==> src/rtl/spi_pkg.sv <==
// -----------------------------------------------------------------------------
// spi_pkg
// Shared types and constants for the SPI master slice: FSM state enum, frame
// command encodings, frame/receive widths and bit-counter terminal values.
// -----------------------------------------------------------------------------
package spi_pkg;

  localparam int FRAME_BITS = 10;  // 2-bit command + 8-bit payload
  localparam int RX_BITS    = 8;   // byte returned on MISO by RD_DATA
  localparam int CNT_W      = 4;   // bit counter width

  // Last counter value of each shifting phase.
  localparam logic [CNT_W-1:0] TX_END = CNT_W'(FRAME_BITS);
  localparam logic [CNT_W-1:0] RX_END = CNT_W'(RX_BITS - 1);

  typedef enum logic [1:0] {
    IDLE,
    SHIFT_OUT,
    SHIFT_IN,
    GAP
  } state_t;

  typedef enum logic [1:0] {
    WR_ADDR = 2'b00,
    WR_DATA = 2'b01,
    RD_ADDR = 2'b10,
    RD_DATA = 2'b11
  } cmd_t;

endpackage

==> src/rtl/spi_if.sv <==
// -----------------------------------------------------------------------------
// spi_if
// Bundles the SPI master's user handshake and serial pins.
//   start/din            : frame request and frame word (user -> master)
//   busy/done            : frame/gap in progress, end-of-frame pulse
//   rx_data/rx_valid     : byte read by an RD_DATA frame and its strobe
//   SS_n/MOSI/MISO       : serial bus to the slave
// Modport master is the spi_master view; modport slave is the environment view.
// -----------------------------------------------------------------------------
interface spi_if;
  import spi_pkg::*;

  logic                  start;
  logic [FRAME_BITS-1:0] din;
  logic                  busy;
  logic                  done;
  logic [RX_BITS-1:0]    rx_data;
  logic                  rx_valid;
  logic                  SS_n;
  logic                  MOSI;
  logic                  MISO;

  modport master (
    input  start, din, MISO,
    output busy, done, rx_data, rx_valid, SS_n, MOSI
  );

  modport slave (
    output start, din, MISO,
    input  busy, done, rx_data, rx_valid, SS_n, MOSI
  );

endinterface

==> src/rtl/spi_shift_reg.sv <==
// -----------------------------------------------------------------------------
// spi_shift_reg
// 10-bit load / shift-left register shared by transmit and receive.
//   clk, rst : clock, synchronous active-high reset
//   load, d  : parallel load of the frame word (has priority over shift)
//   shift    : shift left one place, sin enters at the LSB
//   sout     : current MSB (next bit to transmit)
//   rx_next  : low byte as it will be after a shift with sin; lets the caller
//              capture the final received byte on the same edge as the last
//              MISO sample
// -----------------------------------------------------------------------------
module spi_shift_reg
  import spi_pkg::*;
(
  input  logic                  clk,
  input  logic                  rst,
  input  logic                  load,
  input  logic                  shift,
  input  logic [FRAME_BITS-1:0] d,
  input  logic                  sin,
  output logic                  sout,
  output logic [RX_BITS-1:0]    rx_next
);

  logic [FRAME_BITS-1:0] q;

  // NOTE: sequential state uses non-blocking assignments so every register
  // samples pre-edge values, independent of process ordering.
  always_ff @(posedge clk) begin
    if (rst) begin
      q <= '0;
    end else if (load) begin
      q <= d;
    end else if (shift) begin
      q <= {q[FRAME_BITS-2:0], sin};
    end
  end

  assign sout    = q[FRAME_BITS-1];
  assign rx_next = {q[RX_BITS-2:0], sin};

endmodule

==> src/rtl/spi_master.sv <==
// -----------------------------------------------------------------------------
// spi_master
// Frame-based SPI master. A frame is SS_n low, one idle bit (T0), ten command/
// payload bits MSB first (T1..T10) and, for RD_DATA, eight MISO bits sampled
// on the edges ending T11..T18. SS_n then stays high for GAP_CYCLES cycles.
//   clk  : clock, rising edge
//   rst  : synchronous active-high reset
//   bus  : spi_if.master (start/din in, busy/done/rx_data/rx_valid out,
//          SS_n/MOSI out, MISO in)
// Parameter GAP_CYCLES (1..15): SS_n-high cycles between frames.
// Every output is a flop; inputs only reach outputs through registers.
// -----------------------------------------------------------------------------
module spi_master
  import spi_pkg::*;
#(
  parameter int unsigned GAP_CYCLES = 1
) (
  input  logic  clk,
  input  logic  rst,
  spi_if.master bus
);

  localparam logic [CNT_W-1:0] GAP_END = CNT_W'(GAP_CYCLES - 1);

  state_t             state, state_d;
  logic [CNT_W-1:0]   cnt, cnt_d;
  logic               rd_frame;

  logic               ss_n_q, ss_n_d;
  logic               mosi_q, mosi_d;
  logic               busy_q, busy_d;
  logic               done_q, done_d;
  logic               rx_valid_q, rx_valid_d;
  logic [RX_BITS-1:0] rx_data_q, rx_data_d;

  logic               sh_load, sh_shift, sh_sin, sh_msb;
  logic [RX_BITS-1:0] sh_rx_next;

  spi_shift_reg u_shift (
    .clk     (clk),
    .rst     (rst),
    .load    (sh_load),
    .shift   (sh_shift),
    .d       (bus.din),
    .sin     (sh_sin),
    .sout    (sh_msb),
    .rx_next (sh_rx_next)
  );

  // State register plus the registered outputs.
  always_ff @(posedge clk) begin
    if (rst) begin
      state      <= IDLE;
      cnt        <= '0;
      rd_frame   <= 1'b0;
      ss_n_q     <= 1'b1;
      mosi_q     <= 1'b0;
      busy_q     <= 1'b0;
      done_q     <= 1'b0;
      rx_valid_q <= 1'b0;
      rx_data_q  <= '0;
    end else begin
      state      <= state_d;
      cnt        <= cnt_d;
      ss_n_q     <= ss_n_d;
      mosi_q     <= mosi_d;
      busy_q     <= busy_d;
      done_q     <= done_d;
      rx_valid_q <= rx_valid_d;
      rx_data_q  <= rx_data_d;
      // The command is latched with the word; din may change mid-frame.
      if (sh_load) rd_frame <= (cmd_t'(bus.din[9:8]) == RD_DATA);
    end
  end

  // Next-state logic.
  always_comb begin
    // NOTE: defaults first so every path assigns every output and no latch
    // is inferred.
    state_d = state;
    cnt_d   = cnt;
    unique case (state)
      IDLE: begin
        if (bus.start) begin
          state_d = SHIFT_OUT;
          cnt_d   = '0;
        end
      end
      SHIFT_OUT: begin
        if (cnt == TX_END) begin
          state_d = rd_frame ? SHIFT_IN : GAP;
          cnt_d   = '0;
        end else begin
          cnt_d = cnt + 1'b1;
        end
      end
      SHIFT_IN: begin
        if (cnt == RX_END) begin
          state_d = GAP;
          cnt_d   = '0;
        end else begin
          cnt_d = cnt + 1'b1;
        end
      end
      GAP: begin
        // The edge closing the gap also serves as the start sampling point,
        // so a held start gives exactly GAP_CYCLES SS_n-high cycles.
        if (cnt == GAP_END) begin
          state_d = bus.start ? SHIFT_OUT : IDLE;
          cnt_d   = '0;
        end else begin
          cnt_d = cnt + 1'b1;
        end
      end
    endcase
  end

  // Output logic: next values of the output flops and shifter controls.
  always_comb begin
    sh_load    = (state_d == SHIFT_OUT) && (state != SHIFT_OUT);
    sh_shift   = ((state == SHIFT_OUT) && (cnt != TX_END)) || (state == SHIFT_IN);
    sh_sin     = (state == SHIFT_IN) ? bus.MISO : 1'b0;

    ss_n_d     = !((state_d == SHIFT_OUT) || (state_d == SHIFT_IN));
    busy_d     = (state_d != IDLE);
    // T0 follows an IDLE/GAP state, so the leading bit is always 0.
    mosi_d     = ((state == SHIFT_OUT) && (cnt != TX_END)) ? sh_msb : 1'b0;

    rx_valid_d = (state == SHIFT_IN) && (cnt == RX_END);
    done_d     = rx_valid_d ||
                 ((state == SHIFT_OUT) && (cnt == TX_END) && !rd_frame);
    rx_data_d  = rx_valid_d ? sh_rx_next : rx_data_q;
  end

  assign bus.SS_n     = ss_n_q;
  assign bus.MOSI     = mosi_q;
  assign bus.busy     = busy_q;
  assign bus.done     = done_q;
  assign bus.rx_valid = rx_valid_q;
  assign bus.rx_data  = rx_data_q;

endmodule

==> src/flat_wrapper.sv <==
// flat-port wrapper written by rule: the top's interface ports become plain ports
module spi_master_flat import spi_pkg::*;
#(
  parameter int unsigned GAP_CYCLES = 1
)
  (clk, rst, bus_start, bus_din, bus_MISO, bus_busy, bus_done, bus_rx_data, bus_rx_valid, bus_SS_n, bus_MOSI);
  spi_if bus_i ();
  input  logic clk;
  input  logic rst;
  input wire logic [$bits(bus_i.start)-1:0] bus_start;
  input wire logic [$bits(bus_i.din)-1:0] bus_din;
  input wire logic [$bits(bus_i.MISO)-1:0] bus_MISO;
  output wire logic [$bits(bus_i.busy)-1:0] bus_busy;
  output wire logic [$bits(bus_i.done)-1:0] bus_done;
  output wire logic [$bits(bus_i.rx_data)-1:0] bus_rx_data;
  output wire logic [$bits(bus_i.rx_valid)-1:0] bus_rx_valid;
  output wire logic [$bits(bus_i.SS_n)-1:0] bus_SS_n;
  output wire logic [$bits(bus_i.MOSI)-1:0] bus_MOSI;
  assign bus_i.start = bus_start;
  assign bus_i.din = bus_din;
  assign bus_i.MISO = bus_MISO;
  assign bus_busy = bus_i.busy;
  assign bus_done = bus_i.done;
  assign bus_rx_data = bus_i.rx_data;
  assign bus_rx_valid = bus_i.rx_valid;
  assign bus_SS_n = bus_i.SS_n;
  assign bus_MOSI = bus_i.MOSI;
  spi_master #(.GAP_CYCLES(GAP_CYCLES)) u_core (.clk(clk), .rst(rst), .bus(bus_i));
endmodule
==> config.mk <==
export PLATFORM = asap7
export DESIGN_NAME = spi_master_flat
export DESIGN_NICKNAME = d
export VERILOG_FILES = /design/src/rtl/spi_pkg.sv /design/src/rtl/spi_if.sv /design/src/rtl/spi_shift_reg.sv /design/src/rtl/spi_master.sv /design/src/flat_wrapper.sv
export SDC_FILE = /design/constraint.sdc
export NUM_CORES = 1
export LEC_CHECK = 0
export BUFFER_PORTS_ARGS = -buffer_cell BUFx4_ASAP7_75t_R
export CAP_MARGIN = 40
export CORE_AREA = 2.5 2.5 8.9 13.8
export CORNER = WC
export CTS_BUF_LIST = BUFx2_ASAP7_75t_R
export DETAILED_ROUTE_END_ITERATION = 8
export DIE_AREA = 0 0 11.4 16.3
export MAX_ROUTING_LAYER = M5
export PLACE_DENSITY = 0.67
export RECOVER_POWER = 100
export SETUP_SLACK_MARGIN = 5.0
export SLEW_MARGIN = 20
export SYNTH_ARGS = -nofsm -noshare
export SYNTH_HDL_FRONTEND = slang
export SYNTH_HIERARCHICAL = 1
export SYNTH_MINIMUM_KEEP_SIZE = 0
export SYNTH_SLANG_ARGS = --single-unit
==> constraint.sdc <==
# times in ps, capacitances in fF
create_clock -name clk -period 435 [get_ports clk]
set_input_delay 21.75 -clock clk [delete_from_list [all_inputs] [get_ports clk]]
set_output_delay 21.75 -clock clk [all_outputs]
set_load 3 [all_outputs]
**Yosys cells after proc, flatten, opt, wreduce, memory -nomap -nowiden**

Cells that the tools add are included.

- Bits in registers: 30
- Bits in latches: 0
- Bits in writable memories: 0
- Memory bits (read-only): 0
- Input bits: 14
- Output and inout port bits: 13
- Logic and storage cells: 53
- Memories kept: 0

- $add $sub $neg: 1
- Multipliers: 0
- Div/mod/pow operators: 0
- $lt $le $gt $ge: 0
- Equality and inequality tests: 11
- Shifts and indexed selects: 0
- Muxes and demuxes: 15
- Bitwise logic cells: 1
- Reductions and logical operators: 15

Operator list:

| operator | count |
|---|---|
| 10-bit two-way mux | 2 |
| 4-bit two-way mux | 4 |
| 4-bit one-hot mux with 4 select lines | 1 |
| 2-bit equality test, second input constant | 4 |
| 2-bit two-way mux | 4 |
| 2-bit one-hot mux with 4 select lines | 1 |
| 1-bit logical AND | 5 |
| 4-bit by 1-bit adder with 4-bit output, second input constant | 1 |
| 2-bit by 1-bit equality test with 1-bit output, second input constant | 2 |
| 4-bit by 3-bit equality test with 1-bit output, second input constant | 1 |
| 4-bit equality test, second input constant | 1 |
| 4-bit logical NOT | 1 |
| 4-bit inequality test, second input constant | 1 |
| 2-bit nonzero test | 2 |
| 1-bit logical OR | 3 |
| 1-bit two-way mux | 3 |
| 1-bit logical NOT | 2 |
| 2-bit logical NOT | 1 |
| 2-bit by 1-bit inequality test with 1-bit output, second input constant | 1 |
| 2-bit inequality test, second input constant | 1 |
| 2-bit OR reduction | 1 |
| 1-bit NOT | 1 |

**Longest topological paths before layout**

Gate-level depths: netlist of run 1.

- Depth after elaboration: 6
- Depth in mapped cells: 9
- Gate-level depth less buffers: 7

**Cells and area by module**

The synthesis of run 1 kept the hierarchy.

Modules (own cells, without submodules):

| module | times used | cells an instance | area an instance (um^2) | sequential area each (um^2) |
|---|---|---|---|---|
| spi_master | 1 | 124 | 15.426 | 5.832 |
| spi_shift_reg | 1 | 77 | 8.471 | 2.916 |

**Worst setup path before layout of run 1**

OpenSTA, ideal clock, no wires.

- Path kind: register to register
- Start point: register u_core.cnt[3]
- End point: register u_core.u_shift.q[8]
- Library setup time: 27.6 ps
- Arrival time: 433.0 ps
- Setup slack: -25.6 ps
- Cell stages (with the launch flop): 9
- Path through: DFFHQNx1 > OR2x2 > OA211x2 > AOI211x1 > AOI21x1 > OR2x2 > INVx1 > AO32x1 > BUFx2

- Word-level cells in the longest chain between the ends: 6

RTL lines:

| element | RTL line | text |
|---|---|---|
| start, declared | spi_master.sv:26 | `logic [CNT_W-1:0] cnt, cnt_d;` |
| start signal, assigned | spi_master.sv:64 | `cnt <= cnt_d;` |
| 4-bit by 3-bit equality test with 1-bit output (tied with other cells) | spi_master.sv:98 | `if (cnt == RX_END) begin` |
| 2-bit two-way mux (on tied branches) | spi_master.sv:98, spi_master.sv:90, spi_master.sv:108 |  |
| 2-bit one-hot mux with 4 select lines (*) | spi_master.sv:82 | `unique case (state)` |
| 2-bit by 1-bit equality test with 1-bit output (*) | spi_master.sv:120 | `sh_load = (state_d == SHIFT_OUT) && (state != SHIFT_OUT);` |
| 1-bit logical AND (*) | spi_master.sv:120 |  |
| via u_core.sh_load | spi_master.sv:36 | `logic sh_load, sh_shift, sh_sin, sh_msb;` |
| 10-bit two-way mux or 2-bit nonzero test (tied branches) | - |  |
| end signal, assigned | spi_shift_reg.sv:35 | `q <= {q[FRAME_BITS-2:0], sin};` |
| end, declared | spi_shift_reg.sv:25 | `logic [FRAME_BITS-1:0] q;` |

The timed path passes the listed nets; every way through them passes the cells marked *.
A chain may end at the register's enable or synchronous reset.

**Final worst setup path of run 1**

- Start point: register u_core.cnt[1]
- End point: register u_core.rx_data_q[7], in the netlist u_core/bus.rx_data[7]

- Word-level cells in the longest chain between the ends: 2

RTL lines:

| element | RTL line | text |
|---|---|---|
| 4-bit by 3-bit equality test with 1-bit output | spi_master.sv:129 | `rx_valid_d = (state == SHIFT_IN) && (cnt == RX_END);` |
| 1-bit logical AND | spi_master.sv:129 |  |
| end signal, assigned | spi_master.sv:70 | `rx_data_q <= rx_data_d;` |
| end, declared | spi_master.sv:34 | `logic [RX_BITS-1:0] rx_data_q, rx_data_d;` |

Every way passes these cells.

==> summary.txt, run 1 <==
Initial Util - 34.2%
Hold Path Class - in -> reg
Wirelength per Cell - 1.37 um
Largest net degree at the start of global routing - 17
Max-capacitance violation count - 0
Crit path max-delay family - simple AND/OR/NAND/NOR gates
DRC violations left - 0
Clock Latency Late Sink - 76 ps
Final Hold Fails - 0
Max Slew Vio Count - 0
Root Driver - BUFx2
Clk pwr share - 22.5%
Most common cell after layout, fill and taps aside - INVx1
Sw Ratio - 29.7%
Cell chain of the critical path - BUFx2, OR2x2, OR5x1, OR2x2, OA211x2
Startpoint types - flip-flop
Placed Instances - 293
Fin cells - 312
Num ports - 27
Crit. End Element - flip-flop
Clock Sinks - 30
Detailed Route WL - 428 um
CTS tree - done
Dpl ws - 9.89 ps
DP Area - 26.9 um2
Syn nets - 215
Yosys cell types - 26
Power, Total - 0.150 mW
Seq/Total Area, Yosys - 36.6%
Worst Path Arrival - 483 ps
Fin util - 40.5%
Worst Tran Pin Value - 148 ps
Die ar. - 186 um2
Int Power - 0.105 mW
Row cnt - 41
Worst-path clk slew - 45 ps
Setup violators final - 0
Synth Warn # - 34
Power Density - 5300 nW/um2
Total number of vias - 1590
Most frequent cells in the layout - INVx1 (33), DFFHQNx1 (30), BUFx2 (27)
Design area - 28.3 um2
Yosys top cell by area - DFFHQNx1
Final net count - 243
Syn Inst Count - 201
Global-route wire length before repair - 702 um
Synth top area share - 36.6%
P_sw - 0.0446 mW
Die Wd - 11.4 um
Max IR drop VDD - 1.15 mV
Max-slew headroom - 53.8%
Clock skew - 7.24 ps
Sequential fraction of design power - 50.8%
Share of cells above drive strength 1 - 41.3%
FMAX - 2420 MHz
Vias in the first global route - 1590
Mapped Avg Cell Area - 0.119 um2
Crit path max fanout - 8
Buffers added on ports - 26
Iteration-0 DRC Markers - 39
CP Buf/Inv Count - 1
Setup CP Type - reg -> reg
Run status - complete, no violations
Core box area - 69.9 um2
RSZ-0062 raised after global routing - no
Netlist Area Pre-Place - 23.9 um2
Final RePlAce weighted congestion - 0.492
GR Util All Layers - 3.85%
Die Span Y - 16.3 um
Routed Antenna Nets - 0
Post-DP HPWL - 353 um
Lkg Pwr - 364 nW
Grt total ovfl - 0
Most frequent CP cell - OR2x2
Antenna Cells - 0
Via density - 5.10
Critical Path RT - 505 ps
Hold_ws - 10.4 ps
Period utilisation layout - 95.0%
Top cells by area, synth - DFFHQNx1 (37%), AO21x1 (7.3%), INVx1 (6.4%), BUFx6f (6.1%), OA211x2 (5.4%)
H-tree levels - 2
Synth-to-Final Area Change - 18.5%
Min Tclk post-route - 413 ps
CP max stage cell - OR5x1
Combinational power share - 26.7%
Deepest clock path buffer count - 2
Setup ws final - 22.0 ps
Setup TNS - 0 ps
Pre-antenna DRT Iters - 4
CP max stage delay - 105 ps
#FFs+latches synth - 30
Number of clock buffers inserted by TritonCTS - 5
==> state kept, by name, summed over array words and instances (netlist names) <==
signal               cells
u_core/bus.MOSI          1
u_core/bus.SS_n          1
u_core/bus.busy          1
u_core/bus.done          1
u_core/bus.rx_data       8
u_core/bus.rx_valid      1
u_core/cnt               4
u_core/rd_frame          1
u_core/state             2
u_core/u_shift/q        10
==> path summary, 6_finish.rpt <==
path                                           from               endpoint  slack (ps)  cells past startpoint
worst min-delay path                     bus_din[9]    u_core/u_shift/q[9]          10                      3
worst min register to register  u_core/u_shift/q[9]        u_core/bus.MOSI          95                      2
worst max register to register        u_core/cnt[1]  u_core/bus.rx_data[7]          22                      5
worst max-delay path                  u_core/cnt[1]  u_core/bus.rx_data[7]          22                      5
==> power by group through the flow <==
stage          clock, mW  combinational [mW]  sequential, mW
6_report          0.0338              0.0400          0.0762
5_1_grt           0.0366              0.0423          0.0765
4_1_cts           0.0347              0.0391          0.0762
3_5_place_dp           0              0.0375          0.0789
3_3_place_gp           0              0.0373          0.0789
2_1_floorplan          0              0.0360          0.0786
==> cell type report <==
class / instances / area, um2
Timing Repair Buffer: 49 / 4.42
Clock buffer: 6 / 0.437
Inverter: 35 / 1.59
Clock inverter: 2 / 0.117
Tap cell: 82 / 2.39
Fill cell: 381 / 41.6
Sequential cell: 30 / 8.75
Multi-Input combinational cell: 108 / 10.6
==> synthesized netlist by cell type <==
cell type / instances
AO32x1: 3
DFFHQNx1: 30
INVx1: 35
BUFx3: 2
AND5x1: 3
NAND3x1: 1
OA21x2: 5
NOR2x1: 13
AOI211x1: 1
OR3x1: 4
OA211x2: 11
OR4x1: 3
XNOR2x2: 1
BUFx12f: 1
OR2x2: 11
OR5x1: 1
AND4x1: 1
BUFx6f: 10
AND2x4: 1
AND2x2: 7
AO21x1: 20
BUFx2: 15
NAND2x1: 6
AND3x1: 10
AOI21x1: 4
AO221x1: 2
==> cells by family after synthesis <==
| kind of cell | count (synthesis) | synth area share (%) |
|---|---|---|
| simple gates | 61 | 23.6 |
| flops | 30 | 36.6 |
| compound gates | 46 | 20.2 |
| xor+xnor | 1 | 0.671 |
| buf+inv | 63 | 18.9 |
==> worst min-delay path: cells and delay by family <==
family / cells / cell delay (ps)
buffers and inverters: 1 / 34
and+or+nand+nor: 1 / 30
AOI/OAI and AO/OA: 1 / 28
==> per-layer routing <==
metal | routed length, um | GRT usage, % | up-vias | share of wire (%)
M1 | - | - | 698 | -
M2 | 141 | 4.90 | 795 | 33
M3 | 214 | 6.16 | 76 | 50
M4 | 37 | 1.34 | 21 | 8.6
M5 | 35 | 2.10 | 0 | 8.2
M6 | 0 | - | 0 | 0
M7 | 0 | - | - | 0
==> what timing repair did <==
action / in CTS / in global routing
hold buffers: 10 / 0
gates resized for setup: 1 / 2
hold endpoints to repair: 11 / 0
pin swaps: 0 / 1
setup endpoints to repair: 2 / 8
setup buffers: 0 / 1
(Power assumes the default switching activity.)
==> run 2, diff against run 1 <==
CORE_AREA = 0.8 0.8 7.2 12.1   (was 2.5 2.5 8.9 13.8)
DIE_AREA = 0 0 8 12.9   (was 0 0 11.4 16.3)
==> run 2 against run 1 <==
  * Routed wire length down 8.2%
  * Clock skew grew 0.90 ps
  * First-iteration DRC count is 23% lower
  * Critical path type unchanged
  * Maximum frequency shrank 1.7%
  * Final cell count up 0.96%
  * Via count is essentially flat
  * Largest cell class unchanged
  * Sequential power is essentially flat
  * Highest routed layer unchanged
  * Clock power barely moved
  * Critical path depth increased by 2
  * Non-clock buffer count rose by 3
==> summary.txt, run 2 (synthesis gave the netlist of run 1 again) <==
Clock skew - 8.14 ps
Placed Instances - 293
Min Tclk post-route - 420 ps
Pre-antenna DRT Iters - 4
Sw Ratio - 30.2%
Grt total ovfl - 0
Most common cell after layout, fill and taps aside - INVx1
Synth-to-Final Area Change - 19.6%
Row cnt - 41
Lkg Pwr - 369 nW
Worst setup path start - u_core/cnt[1]
Via density - 5.05
Global-route wire length before repair - 652 um
Fin cells - 315
FMAX - 2380 MHz
Crit path max fanout - 10
Total number of vias - 1591
Antenna Cells - 0
Die ar. - 103 um2
Die Span Y - 12.9 um
Setup violators final - 0
DP Area - 27.0 um2
Worst-path clk slew - 48 ps
Sequential fraction of design power - 50.6%
Design area - 28.6 um2
Setup TNS - 0 ps
Power Density - 5280 nW/um2
Final Hold Fails - 0
Crit. End Element - flip-flop
Max IR drop VDD - 1.38 mV
Int Power - 0.105 mW
Worst R2R Setup Slack - 15 ps
Max-slew headroom - 54.3%
Max Slew Vio Count - 0
Largest register FFs - 10
Worst Tran Pin Value - 146 ps
DRC violations left - 0
Buffers added on ports - 26
Worst Setup EP - u_core/u_shift/q[8]
Root Driver - BUFx2
Core box area - 70.5 um2
Hold Path Class - in -> reg
Critical Path RT - 491 ps
Iteration-0 DRC Markers - 30
GR Util All Layers - 6.58%
H-tree levels - 2
Worst r2r src - u_core/cnt[1]
CTS tree - done
Share of cells above drive strength 1 - 42.1%
Routed Antenna Nets - 0
Die Wd - 8 um
Vias in the first global route - 1566
Most frequent cells in the layout - INVx1 (33), DFFHQNx1 (30), BUFx2 (27)
Clock Latency Late Sink - 77 ps
Most flops, register - u_core/u_shift/q
P_sw - 0.0456 mW
Deepest clock path buffer count - 2
Num ports - 27
Worst R2R Path Depth - 7
Post-DP HPWL - 312 um
Final RePlAce weighted congestion - 0.588
Setup CP Type - reg -> reg
Final net count - 246
Number of clock buffers inserted by TritonCTS - 5
Run status - complete, no violations
Startpoint types - flip-flop
Clk pwr share - 22.3%
Largest net degree at the start of global routing - 17
Max-capacitance violation count - 0
RSZ-0062 raised after global routing - yes
Detailed Route WL - 393 um
Reg2reg end - u_core/u_shift/q[8]
Combinational power share - 27.1%
Power, Total - 0.151 mW
Period utilisation layout - 96.6%
Worst Path Arrival - 476 ps
Clock Sinks - 30
Wirelength per Cell - 1.25 um
Initial Util - 33.9%
run 2: stage by stage:
step / setup WS (ps) / utilization [%] / hold WS [ps]
after floorplan: -3.01 / - / 13.1
after global placement: 12.7 / 38.2 / 59.0
after detailed placement: 11.5 / 38.2 / 59.5
after CTS: 5.11 / 40.2 / 5.42
after global routing: 2.28 / 40.5 / 1.26
final: 15.0 / 40.5 / 7.95
run 2: worst min-delay path by stage:
| stage | start | end | cells past startpoint | slack [ps] |
|---|---|---|---|---|
| floorplan | rst | u_core/cnt[3] | 1 | 13 |
| CTS | rst | u_core/cnt[2] | 4 | 5 |
| global route | bus_din[8] | u_core/u_shift/q[8] | 3 | 1 |
| finish | rst | u_core/cnt[2] | 4 | 8 |
| global placement | rst | u_core/cnt[3] | 2 | 59 |
| detailed placement | rst | u_core/cnt[3] | 2 | 60 |
run 2: area by class of cell:
type	count	area, um2
Fill cell	375	42.0
Multi-Input combinational cell	108	10.6
Sequential cell	30	8.75
Timing Repair Buffer	52	4.67
Tap cell	82	2.39
Inverter	35	1.59
Clock buffer	5	0.365
Clock inverter	3	0.190
run 2: power by group through the flow:
stage	registers (mW)	clock network [mW]	logic [mW]
after detailed placement	0.0794	0	0.0381
after floorplan	0.0786	0	0.0360
after global placement	0.0793	0	0.0380
after global routing	0.0765	0.0372	0.0431
final	0.0763	0.0336	0.0409
after CTS	0.0765	0.0347	0.0399
run 2: what timing repair did:
item	CTS	global route
hold buffers	10	0
setup buffers	1	3
gates resized for setup	0	1
endpoints found under the setup margin	2	10
endpoints found under the hold margin	11	0
run 2: layer usage:
layer	GRT usage (%)	share of wire (%)	vias to the layer above	wire length [um]
M7	-	0	-	0
M1	-	-	704	-
M2	8.84	35	792	138
M5	2.99	5.1	0	20
M6	-	0	0	0
M4	1.33	5.1	20	20
M3	11.4	54	75	214
run 2: critical path, stage by stage (launching register included):
cell	delay (ps)
DFFHQNx1	98
BUFx2	54
AND5x1	44
OR3x1	52
AOI21x1	32
BUFx3	49
AND2x2	35
AO32x1	34
==> run 3, diff against run 2 <==
--- a/config.mk
+++ b/config.mk
@@ -8,11 +8,11 @@
 export BUFFER_PORTS_ARGS = -buffer_cell BUFx4_ASAP7_75t_R
 export CAP_MARGIN = 40
-export CORE_AREA = 0.8 0.8 7.2 12.1
+export CORE_AREA = 0.8 0.8 6.5 10.8
 export CORNER = WC
 export CTS_BUF_LIST = BUFx2_ASAP7_75t_R
 export DETAILED_ROUTE_END_ITERATION = 8
-export DIE_AREA = 0 0 8 12.9
+export DIE_AREA = 0 0 7.3 11.6
 export MAX_ROUTING_LAYER = M5
-export PLACE_DENSITY = 0.67
+export PLACE_DENSITY = 0.78
 export RECOVER_POWER = 100
 export SETUP_SLACK_MARGIN = 5.0
==> constraint.sdc (replaced) <==
# times in ps, capacitances in fF
create_clock -name clk -period 435 [get_ports clk]
set_input_delay 43.5 -clock clk [delete_from_list [all_inputs] [get_ports clk]]
set_output_delay 43.5 -clock clk [all_outputs]
set_load 3 [all_outputs]
==> run 3 against run 2 <==
  * Die area fell by 18%
  * Clock power fell by 4%
  * Critical path depth did not move
  * Sequential cell count did not move
  * Sequential power barely moved
  * Worst setup slack improved by 1.1 ps
  * Highest routed layer unchanged
  * Largest power group unchanged
  * Routed wire length fell by 9.9%
  * Register-to-register slack barely moved
  * Via count fell by 2.5%
==> summary.txt, run 3 (synthesis gave the netlist of run 1 again) <==
Run status - complete, no violations
Wirelength per Cell - 1.20 um
Period utilisation layout - 96.3%
Power Density - 5380 nW/um2
Power, Total - 0.148 mW
DP Area - 26.5 um2
FMAX - 2390 MHz
H-tree levels - 2
Vias in the first global route - 1554
Final Hold Fails - 0
Worst-path clk slew - 43 ps
Hold Path Class - in -> reg
Fin cells - 295
Grt total ovfl - 0
Layout fillers - 323
Antenna Cells - 0
Startpoint types - flip-flop
Fin util - 48.5%
Pre-antenna DRT Iters - 3
RSZ-0062 raised after global routing - no
Critical Path RT - 508 ps
Share of cells above drive strength 1 - 38.9%
Buffers added on ports - 26
Initial Util - 42.2%
CTS tree - done
Deepest clock path buffer count - 2
Worst Path Arrival - 492 ps
Iteration-0 DRC Markers - 24
Placed Instances - 283
Setup CP Type - reg -> reg
Max-capacitance violation count - 0
Max-slew headroom - 56.1%
Clock skew - 7.26 ps
Via density - 5.26
Design area - 27.5 um2
Max Slew Vio Count - 0
Number of clock buffers inserted by TritonCTS - 5
Crit. End Element - flip-flop
Global-route wire length before repair - 593 um
M3 wire length - 189 um
Setup violators final - 0
Lkg Pwr - 355 nW
Final net count - 234
Die Wd - 7.30 um
Crit path max fanout - 16
DRC violations left - 0
Die Span Y - 11.6 um
Setup TNS - 0 ps
Clock Sinks - 30
Synth-to-Final Area Change - 14.9%
Min Tclk post-route - 419 ps
Largest net degree at the start of global routing - 17
Most flops, register - u_core/u_shift/q
Clock Latency Late Sink - 74 ps
Max IR drop VDD - 2.97 mV
Worst Tran Pin Value - 141 ps
Largest register FFs - 10
Num ports - 27
Total number of vias - 1551
Core box area - 56.6 um2
Post-route M2 wirelength - 124 um
Detailed Route WL - 354 um
Post-DP HPWL - 293 um
Routed Antenna Nets - 0
Row cnt - 37
Root Driver - BUFx2
DR WL M4 - 22 um
GR Util All Layers - 7.22%
Die ar. - 84.7 um2
Most common cell after layout, fill and taps aside - INVx1
Most frequent cells in the layout - INVx1 (33), DFFHQNx1 (30), BUFx4 (26)
Final RePlAce weighted congestion - 0.567
==> run 3: final timing paths <==
| path | from | endpoint | slack [ps] | cells past startpoint |
|---|---|---|---|---|
| max | u_core/cnt[0] | u_core/u_shift/q[6] | 16 | 7 |
| min | rst | u_core/cnt[3] | 20 | 3 |
| max reg2reg | u_core/cnt[0] | u_core/u_shift/q[6] | 16 | 7 |
| min reg2reg | u_core/u_shift/q[9] | u_core/bus.MOSI | 93 | 2 |
==> run 3: routing by layer <==
| metal | GRT usage (%) | up-vias | part of all wire [%] |
|---|---|---|---|
| M2 | 9.80 | 782 | 35 |
| M6 | - | 0 | 0 |
| M3 | 12.2 | 69 | 53 |
| M7 | - | - | 0 |
| M4 | 1.74 | 20 | 6.2 |
| M5 | 3.06 | 0 | 5.1 |
| M1 | - | 680 | - |
==> run 3: repair_timing <==
| action | in CTS | in global routing |
|---|---|---|
| setup buffers | 0 | 3 |
| hold buffers | 1 | 0 |
| gates resized for setup | 0 | 2 |
| setup endpoints to repair | 0 | 10 |
| endpoints found under the hold margin | 1 | 0 |
==> run 3: per-stage QoR <==
step                      hold WS, ps  setup slack (ps)
after floorplan                  34.8             -3.01
after global placement           80.8              12.8
after detailed placement         81.7              12.6
after CTS                        17.9              6.20
after global routing             15.0              3.42
final                            19.8              16.1
==> run 3: cell type report <==
class,count,area [um2],area share [%]
Inverter,35,1.59,5.79
Clock inverter,2,0.117,0.425
Clock buffer,6,0.437,1.59
Timing Repair Buffer,40,3.79,13.8
Multi-Input combinational cell,108,10.6,38.7
Sequential cell,30,8.75,31.8
Tap cell,74,2.16,7.86
==> run 3: report_power, final <==
group	internal [mW]	total, mW	switching [mW]
clock	0.0118	0.0322	0.0204
sequential	0.0725	0.0764	0.00385
combinational	0.0204	0.0392	0.0185
==> run 3: worst max-delay path, cell delays in order (launching register included) <==
cell and delay, ps:
DFFHQNx1 109, NAND2x1 45, OA211x2 56, AO21x1 46
BUFx3 64, NOR2x1 25, AO21x1 36, AO21x1 32
